--- src/rtl/score_player.sv ---
// ---------------------------------------------------------------------------
// score_player
//
// Purpose:
//   Responder end of the control FSM's playback handshake. A level request
//   (Do_rand_audio_video or Do_save_audio_video) starts a walk of the chosen
//   score memory from address 0. Each stored note code goes to the
//   audio/video stage for its stored length in beat units. Completion is
//   reported as a level on Done_rand_audio / Done_save_audio until the
//   request drops.
//
// Handshake:
//   A request is accepted in IDLE. Done_* stays high while the active request
//   stays high. Dropping that request acknowledges completion, and the block
//   returns to IDLE with address 0. Rand wins when both requests are high.
//
// Ports:
//   clk, reset            clock, synchronous active-high reset
//   Init_audio_video      clear address/counters, return to IDLE
//   Do_rand_audio_video   level request: play random score
//   Do_save_audio_video   level request: play saved score
//   End_early             abort current playback (go to DONE)
//   score_addr            read address to both score memories
//   rand_note/rand_len    random-score memory data (synchronous read)
//   save_note/save_len    saved-score memory data (synchronous read)
//   note_out              current note code to audio/video stage
//   note_valid            high while a non-rest note is sounding
//   Done_rand_audio       random score finished (level)
//   Done_save_audio       saved score finished (level)
//   dbg_state_o           current FSM state encoding (observation only)
//
// Build option:
//   SCORE_TERMINATOR_EN - when defined, an all-ones note code ends the score
//   without being sounded.
// ---------------------------------------------------------------------------
module score_player #(
    parameter int NOTE_W         = 4,
    parameter int LEN_W          = 3,
    parameter int SCORE_LEN      = 16,
    parameter int ADDR_W         = 4,
    parameter int TICKS_PER_UNIT = 4
) (
    input  logic              clk,
    input  logic              reset,
    input  logic              Init_audio_video,
    input  logic              Do_rand_audio_video,
    input  logic              Do_save_audio_video,
    input  logic              End_early,
    output logic [ADDR_W-1:0] score_addr,
    input  logic [NOTE_W-1:0] rand_note,
    input  logic [LEN_W-1:0]  rand_len,
    input  logic [NOTE_W-1:0] save_note,
    input  logic [LEN_W-1:0]  save_len,
    output logic [NOTE_W-1:0] note_out,
    output logic              note_valid,
    output logic              Done_rand_audio,
    output logic              Done_save_audio,
    output logic [2:0]        dbg_state_o
);

    localparam int TICK_W = (TICKS_PER_UNIT > 1) ? $clog2(TICKS_PER_UNIT) : 1;
    localparam logic [TICK_W-1:0] TICK_LAST = TICK_W'(TICKS_PER_UNIT - 1);
    localparam logic [ADDR_W-1:0] LAST_ADDR = ADDR_W'(SCORE_LEN - 1);

    typedef enum logic [2:0] {
        S_IDLE  = 3'd0,
        S_FETCH = 3'd1,
        S_LOAD  = 3'd2,
        S_PLAY  = 3'd3,
        S_DONE  = 3'd4
    } state_t;

    state_t            state_q, state_d;
    logic              src_save_q, src_save_d;   // 0 = random score, 1 = saved score
    logic [ADDR_W-1:0] addr_q, addr_d;
    logic [NOTE_W-1:0] note_q, note_d;
    logic              valid_q, valid_d;
    logic [TICK_W-1:0] tick_q, tick_d;           // beat-unit prescaler
    logic [LEN_W-1:0]  unit_q, unit_d;           // remaining beat units minus one

    logic [NOTE_W-1:0] mem_note;
    logic [LEN_W-1:0]  mem_len;
    logic              is_term;
    logic              req_active;

    assign mem_note   = src_save_q ? save_note : rand_note;
    assign mem_len    = src_save_q ? save_len  : rand_len;
    assign req_active = src_save_q ? Do_save_audio_video : Do_rand_audio_video;

`ifdef SCORE_TERMINATOR_EN
    assign is_term = &mem_note;
`else
    assign is_term = 1'b0;
`endif

    // State and datapath registers
    always_ff @(posedge clk) begin
        if (reset) begin
            state_q    <= S_IDLE;
            src_save_q <= 1'b0;
            addr_q     <= '0;
            note_q     <= '0;
            valid_q    <= 1'b0;
            tick_q     <= '0;
            unit_q     <= '0;
        end else begin
            state_q    <= state_d;
            src_save_q <= src_save_d;
            addr_q     <= addr_d;
            note_q     <= note_d;
            valid_q    <= valid_d;
            tick_q     <= tick_d;
            unit_q     <= unit_d;
        end
    end

    // Next-state logic. Init beats End_early, which beats normal sequencing.
    always_comb begin
        state_d    = state_q;
        src_save_d = src_save_q;
        addr_d     = addr_q;
        note_d     = note_q;
        valid_d    = valid_q;
        tick_d     = tick_q;
        unit_d     = unit_q;

        if (Init_audio_video) begin
            state_d = S_IDLE;
            addr_d  = '0;
            tick_d  = '0;
            unit_d  = '0;
            note_d  = '0;
            valid_d = 1'b0;
        end else if (End_early &&
                     (state_q == S_FETCH || state_q == S_LOAD || state_q == S_PLAY)) begin
            state_d = S_DONE;
            note_d  = '0;
            valid_d = 1'b0;
        end else begin
            case (state_q)
                S_IDLE: begin
                    if (Do_rand_audio_video) begin
                        src_save_d = 1'b0;
                        state_d    = S_FETCH;
                    end else if (Do_save_audio_video) begin
                        src_save_d = 1'b1;
                        state_d    = S_FETCH;
                    end
                end
                S_FETCH: begin
                    // Address is already on the memories; data arrives in LOAD.
                    note_d  = '0;
                    valid_d = 1'b0;
                    state_d = S_LOAD;
                end
                S_LOAD: begin
                    if (is_term) begin
                        state_d = S_DONE;
                    end else begin
                        note_d  = mem_note;
                        valid_d = |mem_note;
                        tick_d  = TICK_LAST;
                        // A stored length of zero plays as one unit.
                        unit_d  = (mem_len == '0) ? '0 : mem_len - LEN_W'(1);
                        state_d = S_PLAY;
                    end
                end
                S_PLAY: begin
                    if (tick_q != '0) begin
                        tick_d = tick_q - TICK_W'(1);
                    end else if (unit_q != '0) begin
                        unit_d = unit_q - LEN_W'(1);
                        tick_d = TICK_LAST;
                    end else begin
                        note_d  = '0;
                        valid_d = 1'b0;
                        if (addr_q == LAST_ADDR) begin
                            state_d = S_DONE;
                        end else begin
                            addr_d  = addr_q + ADDR_W'(1);
                            state_d = S_FETCH;
                        end
                    end
                end
                S_DONE: begin
                    note_d  = '0;
                    valid_d = 1'b0;
                    if (!req_active) begin
                        addr_d  = '0;
                        state_d = S_IDLE;
                    end
                end
                default: begin
                    state_d = S_IDLE;
                end
            endcase
        end
    end

    // Outputs
    always_comb begin
        score_addr      = addr_q;
        note_out        = note_q;
        note_valid      = valid_q;
        Done_rand_audio = (state_q == S_DONE) && !src_save_q;
        Done_save_audio = (state_q == S_DONE) &&  src_save_q;
        dbg_state_o     = state_q;
    end

endmodule

--- config.mk ---
export PLATFORM = asap7
export DESIGN_NAME = score_player
export DESIGN_NICKNAME = d
export VERILOG_FILES = /design/src/rtl/score_player.sv
export SDC_FILE = /design/constraint.sdc
export NUM_CORES = 1
export LEC_CHECK = 0
export BUFFER_PORTS_ARGS = -buffer_cell BUFx2_ASAP7_75t_R
export CORE_MARGIN = 1.5
export CORE_UTILIZATION = 35
export CORNER = TC
export DETAILED_ROUTE_END_ITERATION = 16
export HOLD_SLACK_MARGIN = 15.0
export SYNTH_ARGS = -nofsm -noshare
export SYNTH_HDL_FRONTEND = slang
export SYNTH_SLANG_ARGS = --single-unit
--- constraint.sdc ---
# times in ps, capacitances in fF
create_clock -name clk -period 300 [get_ports clk]
set_input_delay 60 -clock clk [delete_from_list [all_inputs] [get_ports clk]]
set_output_delay 60 -clock clk [all_outputs]
set_load 0.5 [all_outputs]
# Word-level counts from Yosys, hierarchy flattened

Index checks and enable logic that the tools add are counted.

Order comparisons: 0
Reductions and logical operators: 25
$add $sub $neg: 4
Bitwise logic cells: 2
Multiply operators: 0
Equality and inequality tests: 16
Muxes and demuxes: 31
Div/mod/pow operators: 0
Shifts and indexed selects: 0

Operators with widths:

| operator                                                               | count |
|---|---|
| 3-bit 2-to-1 mux                                                       | 11 |
| 4-bit 2-to-1 mux                                                       | 7 |
| 4-bit AND reduction                                                    | 4 |
| 3-bit case mux with 5 select lines                                     | 1 |
| 3-bit inequality test (second input constant)                          | 4 |
| 4-bit case mux with 3 select lines                                     | 1 |
| 2-bit inequality test (second input constant)                          | 4 |
| 4-bit case mux with 2 select lines                                     | 1 |
| 2-bit nonzero test                                                     | 4 |
| 3-bit by 2-bit equality test with 1-bit output (second input constant) | 2 |
| 3-bit zero test                                                        | 2 |
| 3-bit case mux with 2 select lines                                     | 1 |
| 3-bit AND reduction                                                    | 2 |
| 6-bit AND reduction                                                    | 1 |
| 3-bit nonzero test                                                     | 2 |
| 3-bit by 1-bit subtractor with 3-bit output (second input constant)    | 2 |
| 1-bit 2-to-1 mux                                                       | 5 |
| 4-bit by 1-bit adder with 4-bit output (second input constant)         | 1 |
| 4-bit equality test (second input constant)                            | 1 |
| 2-bit 2-to-1 mux                                                       | 2 |
| 4-bit inequality test (second input constant)                          | 1 |
| 2-bit case mux with 2 select lines                                     | 1 |
| 2-bit OR reduction                                                     | 2 |
| 4-bit OR reduction                                                     | 1 |
| other kinds (11)                                                       | 15 |

Memories kept: 0
Latch bits: 0
RAM bits: 0
Register bits after elaboration: 18
Input bits: 20
Output and inout bits: 14
Word-level logic and storage cells: 86
Bits in read-only memories: 0

# Logic depth before layout (Yosys ltp)

Gate-level depths: netlist of run 1.

Depth after elaboration: 6
Depth in mapped cells: 7
Depth with buffers taken out: 5

# Least setup slack after synthesis of run 1

Ideal clock, no wire load.

Path type: register -> register
Start: register tick_q[1]
End: register addr_q[1] (netlist: score_addr[1])
Library setup time: 18.5 ps
Cell stages (with the launch flop): 6
Data required time: 281.5 ps
Slack: 40.9 ps
Arrival: 240.6 ps
Period minus slack after synthesis: 259.1 ps
Buffers on the path: 0
Path through: DFFHQNx1 AND5x2 NOR3x1 AOI211x1 AND4x1 OA21x2

Longest elaborated chain between the ends: 3

RTL lines:

| item                                   | RTL line | text |
|---|---|---|
| from (decl)                            | 78       | `logic [TICK_W-1:0] tick_q, tick_d;` |
| from (signal assigned)                 | 112      | `tick_q <= tick_d;` |
| 2-bit nonzero test                     | 169      | `if (tick_q != '0) begin` |
| 2-bit inequality test (no source line) | n/a      |  |
| 6-bit AND reduction (no source line)   | n/a      |  |
| to (signal assigned)                   | 109      | `addr_q <= addr_d;` |
| to (decl)                              | 75       | `logic [ADDR_W-1:0] addr_q, addr_d;` |

No other way between the ends.
A chain may end at the register's enable or synchronous reset.

# Worst setup path after layout of run 1

Start: register state_q[1] (netlist: dbg_state_o[1])
End: output Done_save_audio

Longest elaborated chain between the ends: 2

RTL lines:

| item                   | RTL line | text |
|---|---|---|
| from (decl)            | 73       | `state_t state_q, state_d;` |
| from (signal assigned) | 107      | `state_q <= state_d;` |
| 3-bit equality test    | 206      | `Done_save_audio = (state_q == S_DONE) && src_save_q;` |
| 1-bit logical AND      | 206      |  |
| to (decl)              | 57       | `output logic Done_save_audio,` |

No other way between the ends.

==> run summary, run 1 <==
Nets: 216
Synth area leaders: DFFHQNx1, AND2x2, AOI21x1, OA211x2, INVx1
Die width: 10.3 um
First-pass GRT wire length: 662 um
Total track usage: 5.04%
Fin. max-slew vios: 0
Outcome: completed
Max Root-Sink Buffers: 2
PortBufs: 33
Tcrit/Tclk final: 95.8%
Clk pin slew, worst setup/hold paths: 34 ps
Vias in the first global route: 1429
Worst hold margin: 34.0 ps
Commonest non-fill, non-tap cell in the layout: BUFx2
Hold Crit Class: in2reg
DR WL M4: 30 um
Multi-input gate area: 11.4 um2
Max FO, Critical Path: 9
Die Y: 10.3 um
Setup TNS: 0 ps
Hold-fix buffers, CTS: 0
H-tree levels: 1
Post-Synthesis Cells: 154
Final count of negative-setup-slack endpoints: 0
Max Fclk: 3.48 GHz
CP Capture Type: output port
CTS Sinks: 18
Hold endpoint: src_save_q$_SDFFE_PP0P_
PwrDens: 6460 nW/um2
Max_slew headroom: 66.2%
Maximum vdd drop: 0.00123 V
Largest net degree at the start of global routing: 11
Predominant post-synthesis flop cell: DFFHQNx1
Total power: 0.148 mW
Syn_nets: 174
Worst path arrival time: 227 ps
DP HPWL: 332 um
Filler cells: 281
Total vias in the final route: 1489
WL M3: 210 um
Most frequent cells in the layout: BUFx2, INVx1, AND2x2, DFFHQNx1, AOI21x1
Top cell type's share of synthesized area: 28.5%
Io pins: 34
YS warnings: 1
Tmin final: 287 ps
Req. time, crit path: 240 ps
Hold path cells: 3
Detailed Route WL: 413 um
Area Overhead vs Synth: 24.1%
Total core area: 50.8 um2
Seq cells post-synth: 18
Library cells used by synthesis: 30
WL/cell: 1.67 um
Diodes inserted: 0
Worst setup path class: reg2out
Mean post-synth cell area: 0.120 um2
Final WS setup: 12.5 ps
Mapped cell area: 18.4 um2
Flop2flop setup slack: 24 ps
Final antenna-violating net count: 0
Core Util, Final: 45.1%
First DRT Iteration DRCs: 30
Final Wtd Congestion: 0.517
Max-cap violations: 0
DRT M2 WL: 141 um
Initial core utilization: 36.3%
Vias per cell: 6.03
Min-delay src: reset
Clk_skew: 4.64 ps
Worst R2R End: score_addr[1]$_SDFFE_PP0P_
CP startpoint kind: flop
Sequential area share after synthesis: 28.5%
CTS Buf Count: 3
DRT Pass-1 Iters: 3
Worst-Skew Late Latency: 47 ps
Grt ovf: 0
Slew at the pin closest to its max-slew limit: 108 ps
Cell row count: 26
Register Area: 5.28 um2
Share of cells above drive strength 1: 48.7%
Clock Root Buffer: BUFx2
RSZ-0062 raised after global routing: false
Worst Reg-to-Reg Cells: 6
Cell taking the most area after synthesis: DFFHQNx1
Leak: 22.4 nW
Die ar.: 105 um2
CTS tree: built
Post-synth ARST share: 0%
FF-to-FF Start: dbg_state_o[0]$_SDFFE_PP0P_
Pre-CTS setup slack: 16.3 ps
Fin. Hold Viols: 0
Remaining DRCs: 0
[stage by stage]
step	std cells	area [um2]
global route	247	22.9
detailed placement	238	22.0
global placement	238	22.0
floorplan	154	18.4
finish	247	22.9
CTS	243	22.5
[report_power, final]
part | internal (mW) | switching, mW
Clock | 0.0164 | 0.0231
Sequential | 0.0721 | 0.00165
Combinational | 0.0173 | 0.0173
[worst max path at each step]
| stage | startpoint | to | slack, ps | cells past startpoint |
|---|---|---|---|---|
| 2_1_floorplan | tick_q[1]$_SDFFE_PP0P_ | score_addr[1]$_SDFFE_PP0P_ | 41 | 5 |
| 3_3_place_gp | dbg_state_o[0]$_SDFFE_PP0P_ | score_addr[2]$_SDFFE_PP0P_ | 23 | 5 |
| 3_5_place_dp | dbg_state_o[0]$_SDFFE_PP0P_ | score_addr[2]$_SDFFE_PP0P_ | 16 | 5 |
| 4_1_cts | dbg_state_o[1]$_SDFFE_PP0P_ | Done_save_audio | 0.9 | 5 |
| 5_1_grt | dbg_state_o[1]$_SDFFE_PP0P_ | Done_rand_audio | 4 | 5 |
| 6_report | dbg_state_o[1]$_SDFFE_PP0P_ | Done_save_audio | 13 | 5 |
[cell families (layout without fill, tap and decap cells)]
kind of cell / after synthesis / count (layout) / synth area share (%)
AND/OR/NAND/NOR: 56 / 56 / 29.7
flip-flops: 18 / 18 / 28.5
XOR/XNOR: 2 / 2 / 1.74
AO/OA/AOI/OAI: 49 / 49 / 30.3
buffers and inverters: 29 / 70 / 9.80
[worst max-delay path: stages, from the launching register on]
cell,delay [ps]
DFFHQNx2,79
NAND2x2,25
NOR2x2,15
BUFx6f,24
AND2x2,20
BUFx2,18
[sequential cells by signal, summed over array words and instances, names as in the netlist]
signal,cells
unit_q,3
dbg_state_o,3
src_save_q,1
note_out,4
note_valid,1
tick_q,2
score_addr,4
[final cells by class]
class                      count  share of cell area [%]
multi-input combinational    107                    49.7
sequential                    18                    23.1
timing repair buffer          43                    14.6
tap                           52                    6.62
inverter                      23                    4.52
clock buffer                   4                    1.46
[routing by layer]
| metal | track usage, % | share of wire, % | vias up |
|---|---|---|---|
| M1 | - | - | 618 |
| M2 | 9.61 | 34 | 769 |
| M3 | 10.3 | 51 | 74 |
| M6 | 0 | 0 | 0 |
| M5 | 2.83 | 7.3 | 0 |
| M4 | 1.86 | 7.3 | 28 |
| M7 | 0 | 0 | - |
[cells in the mapped netlist, types with 2 or more instances]
library cell,n
OAI22x1,5
XNOR2x2,2
OR3x1,7
AO21x1,8
AOI21x1,12
OA211x2,8
AO32x1,4
OA21x2,9
OR2x2,5
NAND2x1,5
BUFx2,3
AND2x2,16
DFFHQNx1,18
AND4x1,5
OR4x1,2
INVx1,21
AND3x1,6
NOR2x1,5
INVx2,2
[repair_timing]
| item | 4_1_cts | 5_1_grt |
|---|---|---|
| setup buffers | 1 | 4 |
| setup endpoints to repair | 2 | 2 |
| pin swaps | 0 | 1 |
| resized for setup | 2 | 2 |
(Power assumes the default switching activity.)
==> run 2: changes to the inputs <==
==> config.mk (replaced) <==
export PLATFORM = asap7
export DESIGN_NAME = score_player
export DESIGN_NICKNAME = d
export VERILOG_FILES = /design/src/rtl/score_player.sv
export SDC_FILE = /design/constraint.sdc
export NUM_CORES = 1
export LEC_CHECK = 0
export BUFFER_PORTS_ARGS = -buffer_cell BUFx4_ASAP7_75t_R
export CORE_MARGIN = 1.5
export CORE_UTILIZATION = 35
export CORNER = TC
export DETAILED_ROUTE_END_ITERATION = 16
export SYNTH_ARGS = -nofsm -noshare
export SYNTH_HDL_FRONTEND = slang
export SYNTH_SLANG_ARGS = --single-unit
==> run 2 against run 1 <==
Net effect:
- fmax rose by 1.2%
- combinational power rose by 5.8%
- cell count down 1.6%
- core utilization is 1.1 points higher
- total power rose by 1.0%
- setup slack improved by 3.4 ps
- critical path type unchanged
- largest cell class unchanged
- highest routed layer unchanged
==> run summary, run 2 (synthesized netlist as in run 1, its figures left out) <==
Outcome: completed
DP HPWL: 323 um (-2.9%)
Tmin final: 284 ps (-3.39 ps)
Die Y: 10.3 um (unchanged)
Die ar.: 105 um2 (unchanged)
Area Overhead vs Synth: 27.1%
Die width: 10.3 um (unchanged)
Worst-Skew Late Latency: 46 ps (about the same)
Initial core utilization: 36.3% (unchanged)
Vias per cell: 5.99 (-0.67%)
Final Wtd Congestion: 0.515 (-0.29%)
WL/cell: 1.60 um (-4.0%)
Post-Layout Inst Area: 23.4 um2 (+2.4%)
Share of cells above drive strength 1: 47.6% (-1.1 points)
Cell row count: 26 (unchanged)
Worst hold margin: 40.9 ps (+6.97 ps)
Hold Crit Class: in2reg
Placed Area: 22.9 um2 (+4.0%)
Max Fclk: 3.52 GHz (+1.2%)
Grt ovf: 0 (unchanged)
M2 usage: 9.46% (-0.15 points)
Nets: 212 (-1.9%)
CP Capture Type: output port
Io pins: 34 (unchanged)
Remaining DRCs: 0 (unchanged)
Max Root-Sink Buffers: 2 (unchanged)
CTS tree: built
Combinational power share: 24.5% (+1.1 points)
Clk_skew: 3.44 ps (-1.20 ps)
Flop pwr share: 49.2% (-0.7 points)
CP startpoint kind: flop
Most frequent cells in the layout: BUFx4, INVx1, AND2x2, DFFHQNx1, AOI21x1
Hold-fix buffers, CTS: 0 (unchanged)
Sw frac: 27.7% (-0.77 points)
Max-cap violations: 0 (unchanged)
Maximum vdd drop: 0.00185 V (+50%)
Slew at the pin closest to its max-slew limit: 57.8 ps (-50.2 ps)
Clk pin slew, worst setup/hold paths: 32 ps (about the same)
RSZ-0062 raised after global routing: false
GR peak layer: M3
Tcrit/Tclk final: 94.7% (-1.1 points)
Final count of negative-setup-slack endpoints: 0 (unchanged)
Grt M3 use: 9.91% (-0.36 points)
Worst setup path class: reg2out
H-tree levels: 1 (unchanged)
Worst path arrival time: 224 ps (-3 ps)
DRT Pass-1 Iters: 3 (unchanged)
Fin. Hold Viols: 0 (unchanged)
Detailed Route WL: 390 um (-5.6%)
PwrDens: 6370 nW/um2 (-1.4%)
Largest net degree at the start of global routing: 11 (unchanged)
P_sw: 0.0414 mW (-1.7%)
Total core area: 50.8 um2 (unchanged)
Clock Root Buffer: BUFx2
Max FO, Critical Path: 10 (+1)
First DRT Iteration DRCs: 17 (-43%)
Fin. max-slew vios: 0 (unchanged)
GR Layer Usage M4: 1.98% (+0.12 points)
Max_slew headroom: 81.9% (+16 points)
Diodes inserted: 0 (unchanged)
Clock power frac: 26.4% (-0.3 points)
Leak: 23.7 nW (+6.1%)
Int Power: 0.108 mW (+2.1%)
Req. time, crit path: 240 ps (about the same)
Total track usage: 4.81% (-0.23 points)
Final antenna-violating net count: 0 (unchanged)
CTS Buf Count: 3 (unchanged)
First-pass GRT wire length: 637 um (-3.8%)
Commonest non-fill, non-tap cell in the layout: BUFx4
CTS Sinks: 18 (unchanged)
Total vias in the final route: 1455 (-2.3%)
Setup TNS: 0 ps (unchanged)
PortBufs: 33 (unchanged)
Vias in the first global route: 1466 (+2.6%)
-- run 2: power groups by stage --
stage	Clock (mW)	Combinational [mW]	Sequential, mW
after global placement	0	0.0348	0.0774
after detailed placement	0	0.0351	0.0775
after CTS	0.0404	0.0367	0.0734
after floorplan	0	0.0256	0.0759
final	0.0394	0.0366	0.0734
after global routing	0.0427	0.0382	0.0735
-- run 2: routing by layer --
layer / routed length, um / up-vias
M6: 0 / 0
M2: 146 / 749
M3: 190 / 73
M7: 0 / -
M4: 29 / 23
M1: - / 610
M5: 23 / 0
-- run 2: final timing paths --
kind / start / end / slack [ps] / cells after the start
worst max-delay path: dbg_state_o[2]$_SDFFE_PP0P_ / Done_rand_audio / 16 / 4
worst min-delay path: reset / src_save_q$_SDFFE_PP0P_ / 41 / 3
worst max register to register: dbg_state_o[0]$_SDFFE_PP0P_ / unit_q[0]$_SDFFE_PP0P_ / 45 / 6
worst min register to register: note_out[1]$_SDFFE_PP0P_ / note_out[1]$_SDFFE_PP0P_ / 69 / 2
-- run 2: repair_timing --
action | CTS | global route
setup endpoints to repair | 2 | 0
gates resized for setup | 2 | 0
setup buffers | 2 | 0
hold endpoints to repair | 0 | 0
-- run 2: final cells by class --
| class | instances | area, um2 |
|---|---|---|
| well taps | 52 | 1.52 |
| inverters | 23 | 1.04 |
| fillers | 258 | 27.4 |
| clock buffers | 4 | 0.335 |
| repair buffers | 39 | 3.89 |
| multi-input cells | 107 | 11.4 |
| flip-flops and latches | 18 | 5.28 |
-- run 2: per-stage QoR --
step / setup slack (ps) / utilization [%] / power, mW / std cells
final: 15.9 / 46.2 / 0.149 / 243
after global routing: 4.94 / 46.2 / 0.154 / 243
after CTS: 14.1 / 46.2 / 0.151 / 243
after detailed placement: 27.4 / 45.1 / 0.113 / 237
after global placement: 34.2 / 45.1 / 0.112 / 237
after floorplan: 40.9 / - / 0.102 / 154
-- run 2: worst max-delay path, cell delays in order (launching register included) --
cell and delay (ps):
DFFHQNx1 64, BUFx3 32, NOR2x2 28, AND2x2 28, BUFx4 24
==> run 3: changes to the inputs <==
--- a/config.mk
+++ b/config.mk
@@ -6,10 +6,13 @@
 export NUM_CORES = 1
 export LEC_CHECK = 0
 export BUFFER_PORTS_ARGS = -buffer_cell BUFx4_ASAP7_75t_R
+export CELL_PAD_IN_SITES_DETAIL_PLACEMENT = 1
+export CELL_PAD_IN_SITES_GLOBAL_PLACEMENT = 1
 export CORE_MARGIN = 1.5
 export CORE_UTILIZATION = 35
 export CORNER = TC
 export DETAILED_ROUTE_END_ITERATION = 16
+export PLACE_DENSITY_LB_ADDON = 0.1
 export SYNTH_ARGS = -nofsm -noshare
 export SYNTH_HDL_FRONTEND = slang
 export SYNTH_SLANG_ARGS = --single-unit
==> run 3 against run 2 <==
Net effect:
- register-to-register slack worse by 5 ps
- largest cell class unchanged
- sequential share of layout area hardly changed
- clock-buffer cell count is the same
- largest power group unchanged
- total power up 0.88%
- die area is the same
- critical path type unchanged
- sequential cell count did not move
==> run summary, run 3 (synthesized netlist as in run 1, its figures left out) <==
PwrDens: 6400 nW/um2 (+0.45%)
Post-Layout Inst Area: 23.5 um2 (+0.44%)
Max-cap violations: 0 (unchanged)
Die Y: 10.3 um (unchanged)
Max_slew headroom: 80.1% (-1.8 points)
Non-Filler Instances: 244 (+0.41%)
First DRT Iteration DRCs: 39 (+22)
Max Fclk: 3.56 GHz (+1.1%)
Final WS setup: 18.9 ps (+2.96 ps)
Total core area: 50.8 um2 (unchanged)
Hold Crit Class: in2reg
Share of cells above drive strength 1: 48.4% (+0.79 points)
Max Root-Sink Buffers: 2 (unchanged)
Total track usage: 5.41% (+0.60 points)
Initial core utilization: 36.3% (unchanged)
Clk pin slew, worst setup/hold paths: 34 ps (+2 ps)
Remaining DRCs: 0 (unchanged)
CTS tree: built
Clock power frac: 26.6% (+0.2 points)
Fin. max-slew vios: 0 (unchanged)
Int Power: 0.108 mW (+0.32%)
Clk_skew: 4.29 ps (+0.842 ps)
Req. time, crit path: 240 ps (about the same)
Worst path arrival time: 221 ps (-3 ps)
Outcome: completed
Pre-CTS setup slack: 31.9 ps (+4.49 ps)
CTS Sinks: 18 (unchanged)
Sw frac: 28.1% (+0.41 points)
Maximum vdd drop: 0.00162 V (-12%)
Max FO, Critical Path: 10 (unchanged)
Leak: 23.9 nW (+0.88%)
DRT M2 WL: 181 um (+24%)
Worst Reg-to-Reg Cells: 6 (unchanged)
Largest net degree at the start of global routing: 11 (unchanged)
RSZ-0062 raised after global routing: false
Tcrit/Tclk final: 93.7% (-0.99 points)
Diodes inserted: 0 (unchanged)
Final Wtd Congestion: 0.518 (+0.62%)
Die ar.: 105 um2 (unchanged)
Hold path cells: 3 (unchanged)
Total vias in the final route: 1507 (+3.6%)
Crit path max-delay family: simple AND/OR/NAND/NOR gates
WL M3: 206 um (+8.4%)
Worst setup path class: reg2out
Combinational power share: 24.6% (about the same)
Grt ovf: 0 (unchanged)
Clock Root Buffer: BUFx2
Placed Area: 23.0 um2 (+0.38%)
H-tree levels: 1 (unchanged)
CP startpoint kind: flop
Area Overhead vs Synth: 27.7%
DP Cell Count: 238 (+0.42%)
Slew at the pin closest to its max-slew limit: 63.7 ps (+5.85 ps)
Worst path depth: 4 (unchanged)
Most frequent cells in the layout: BUFx4, INVx1, AND2x2
Io pins: 34 (unchanged)
Vias in the first global route: 1475 (+0.61%)
Filler cells: 347 (+34%)
Crit path max-delay cell type: DFFHQNx2
Final count of negative-setup-slack endpoints: 0 (unchanged)
DP HPWL: 362 um (+12%)
Tmin final: 281 ps (-2.96 ps)
Flop2flop setup slack: 40 ps (-5 ps)
DRT Pass-1 Iters: 4 (+1)
Slowest stage delay, CP: 72 ps (+9 ps)
CP cell instances: NAND2x2, NOR2x2, AND2x2, BUFx4
Fin. Hold Viols: 0 (unchanged)
PortBufs: 33 (unchanged)
CP Capture Type: output port
WL/cell: 1.77 um (+10%)
Final antenna-violating net count: 0 (unchanged)
Setup TNS: 0 ps (unchanged)
Total power: 0.151 mW (+0.88%)
Buf+Inv Stages, Crit Path: 1 (-1)
Flop pwr share: 48.9% (-0.3 points)
P_sw: 0.0424 mW (+2.4%)
Cell row count: 26 (unchanged)
CTS Buf Count: 3 (unchanged)
Nets: 213 (+0.47%)
Detailed Route WL: 432 um (+11%)
Commonest non-fill, non-tap cell in the layout: BUFx4
Die width: 10.3 um (unchanged)
Vias per cell: 6.18 (+3.1%)
Worst-Skew Late Latency: 47 ps (about the same)
First-pass GRT wire length: 715 um (+12%)
DR WL M4: 31 um (+6.9%)
==> run 3: power groups by stage <==
| stage | combinational [mW] | sequential, mW | clock (mW) |
|---|---|---|---|
| 2_1_floorplan | 0.0256 | 0.0759 | 0 |
| 3_3_place_gp | 0.0356 | 0.0774 | 0 |
| 3_5_place_dp | 0.0358 | 0.0775 | 0 |
| 4_1_cts | 0.0373 | 0.0736 | 0.0407 |
| 5_1_grt | 0.0388 | 0.0737 | 0.0430 |
| 6_report | 0.0370 | 0.0736 | 0.0400 |
==> run 3: timing repair <==
item | 4_1_cts | 5_1_grt
gates cloned | 0 | 0
setup buffers | 2 | 0
hold buffers | 0 | 0
hold endpoints to repair | 0 | 0
resized for setup | 2 | 1
setup endpoints to repair | 2 | 2
==> run 3: area by class of cell <==
class                           count  area (um2)  area share, %
Clock buffer                        4       0.335           1.42
Inverter                           23        1.04           4.40
Multi-Input combinational cell    107        11.4           48.4
Sequential cell                    18        5.29           22.5
Tap cell                           52        1.52           6.44
Timing Repair Buffer               40        3.98           16.9
==> run 3: path summary, 6_finish.rpt <==
path | start | end
hold / removal | reset | src_save_q$_SDFFE_PP0P_
setup / recovery | dbg_state_o[0]$_SDFFE_PP0P_ | Done_save_audio
setup reg to reg | unit_q[0]$_SDFFE_PP0P_ | score_addr[1]$_SDFFE_PP0P_
hold reg to reg | note_out[3]$_SDFFE_PP0P_ | note_out[3]$_SDFFE_PP0P_
==> run 3: through the flow <==
step | hold slack [ps] | util, %
global route | 40.0 | 46.4
global placement | 69.4 | 45.3
CTS | 40.3 | 46.3
floorplan | 67.7 | -
detailed placement | 70.6 | 45.3
finish | 40.5 | 46.4
==> run 3: metal layers <==
| layer | track usage, % | vias up | part of all wire, % |
|---|---|---|---|
| M1 | - | 612 | - |
| M2 | 12.2 | 817 | 42 |
| M3 | 10.5 | 58 | 48 |
| M4 | 2.41 | 20 | 7.2 |
| M5 | 1.19 | 0 | 3.0 |
| M6 | 0 | 0 | 0 |
| M7 | 0 | - | 0 |
==> run 3: worst reg2reg max path, stage delays in order, from the launching register on <==
cell and delay, ps:
DFFHQNx1 74, AND5x2 52, NOR3x1 20, AOI211x1 17, BUFx3 29, AND4x1 34
OA21x2 22
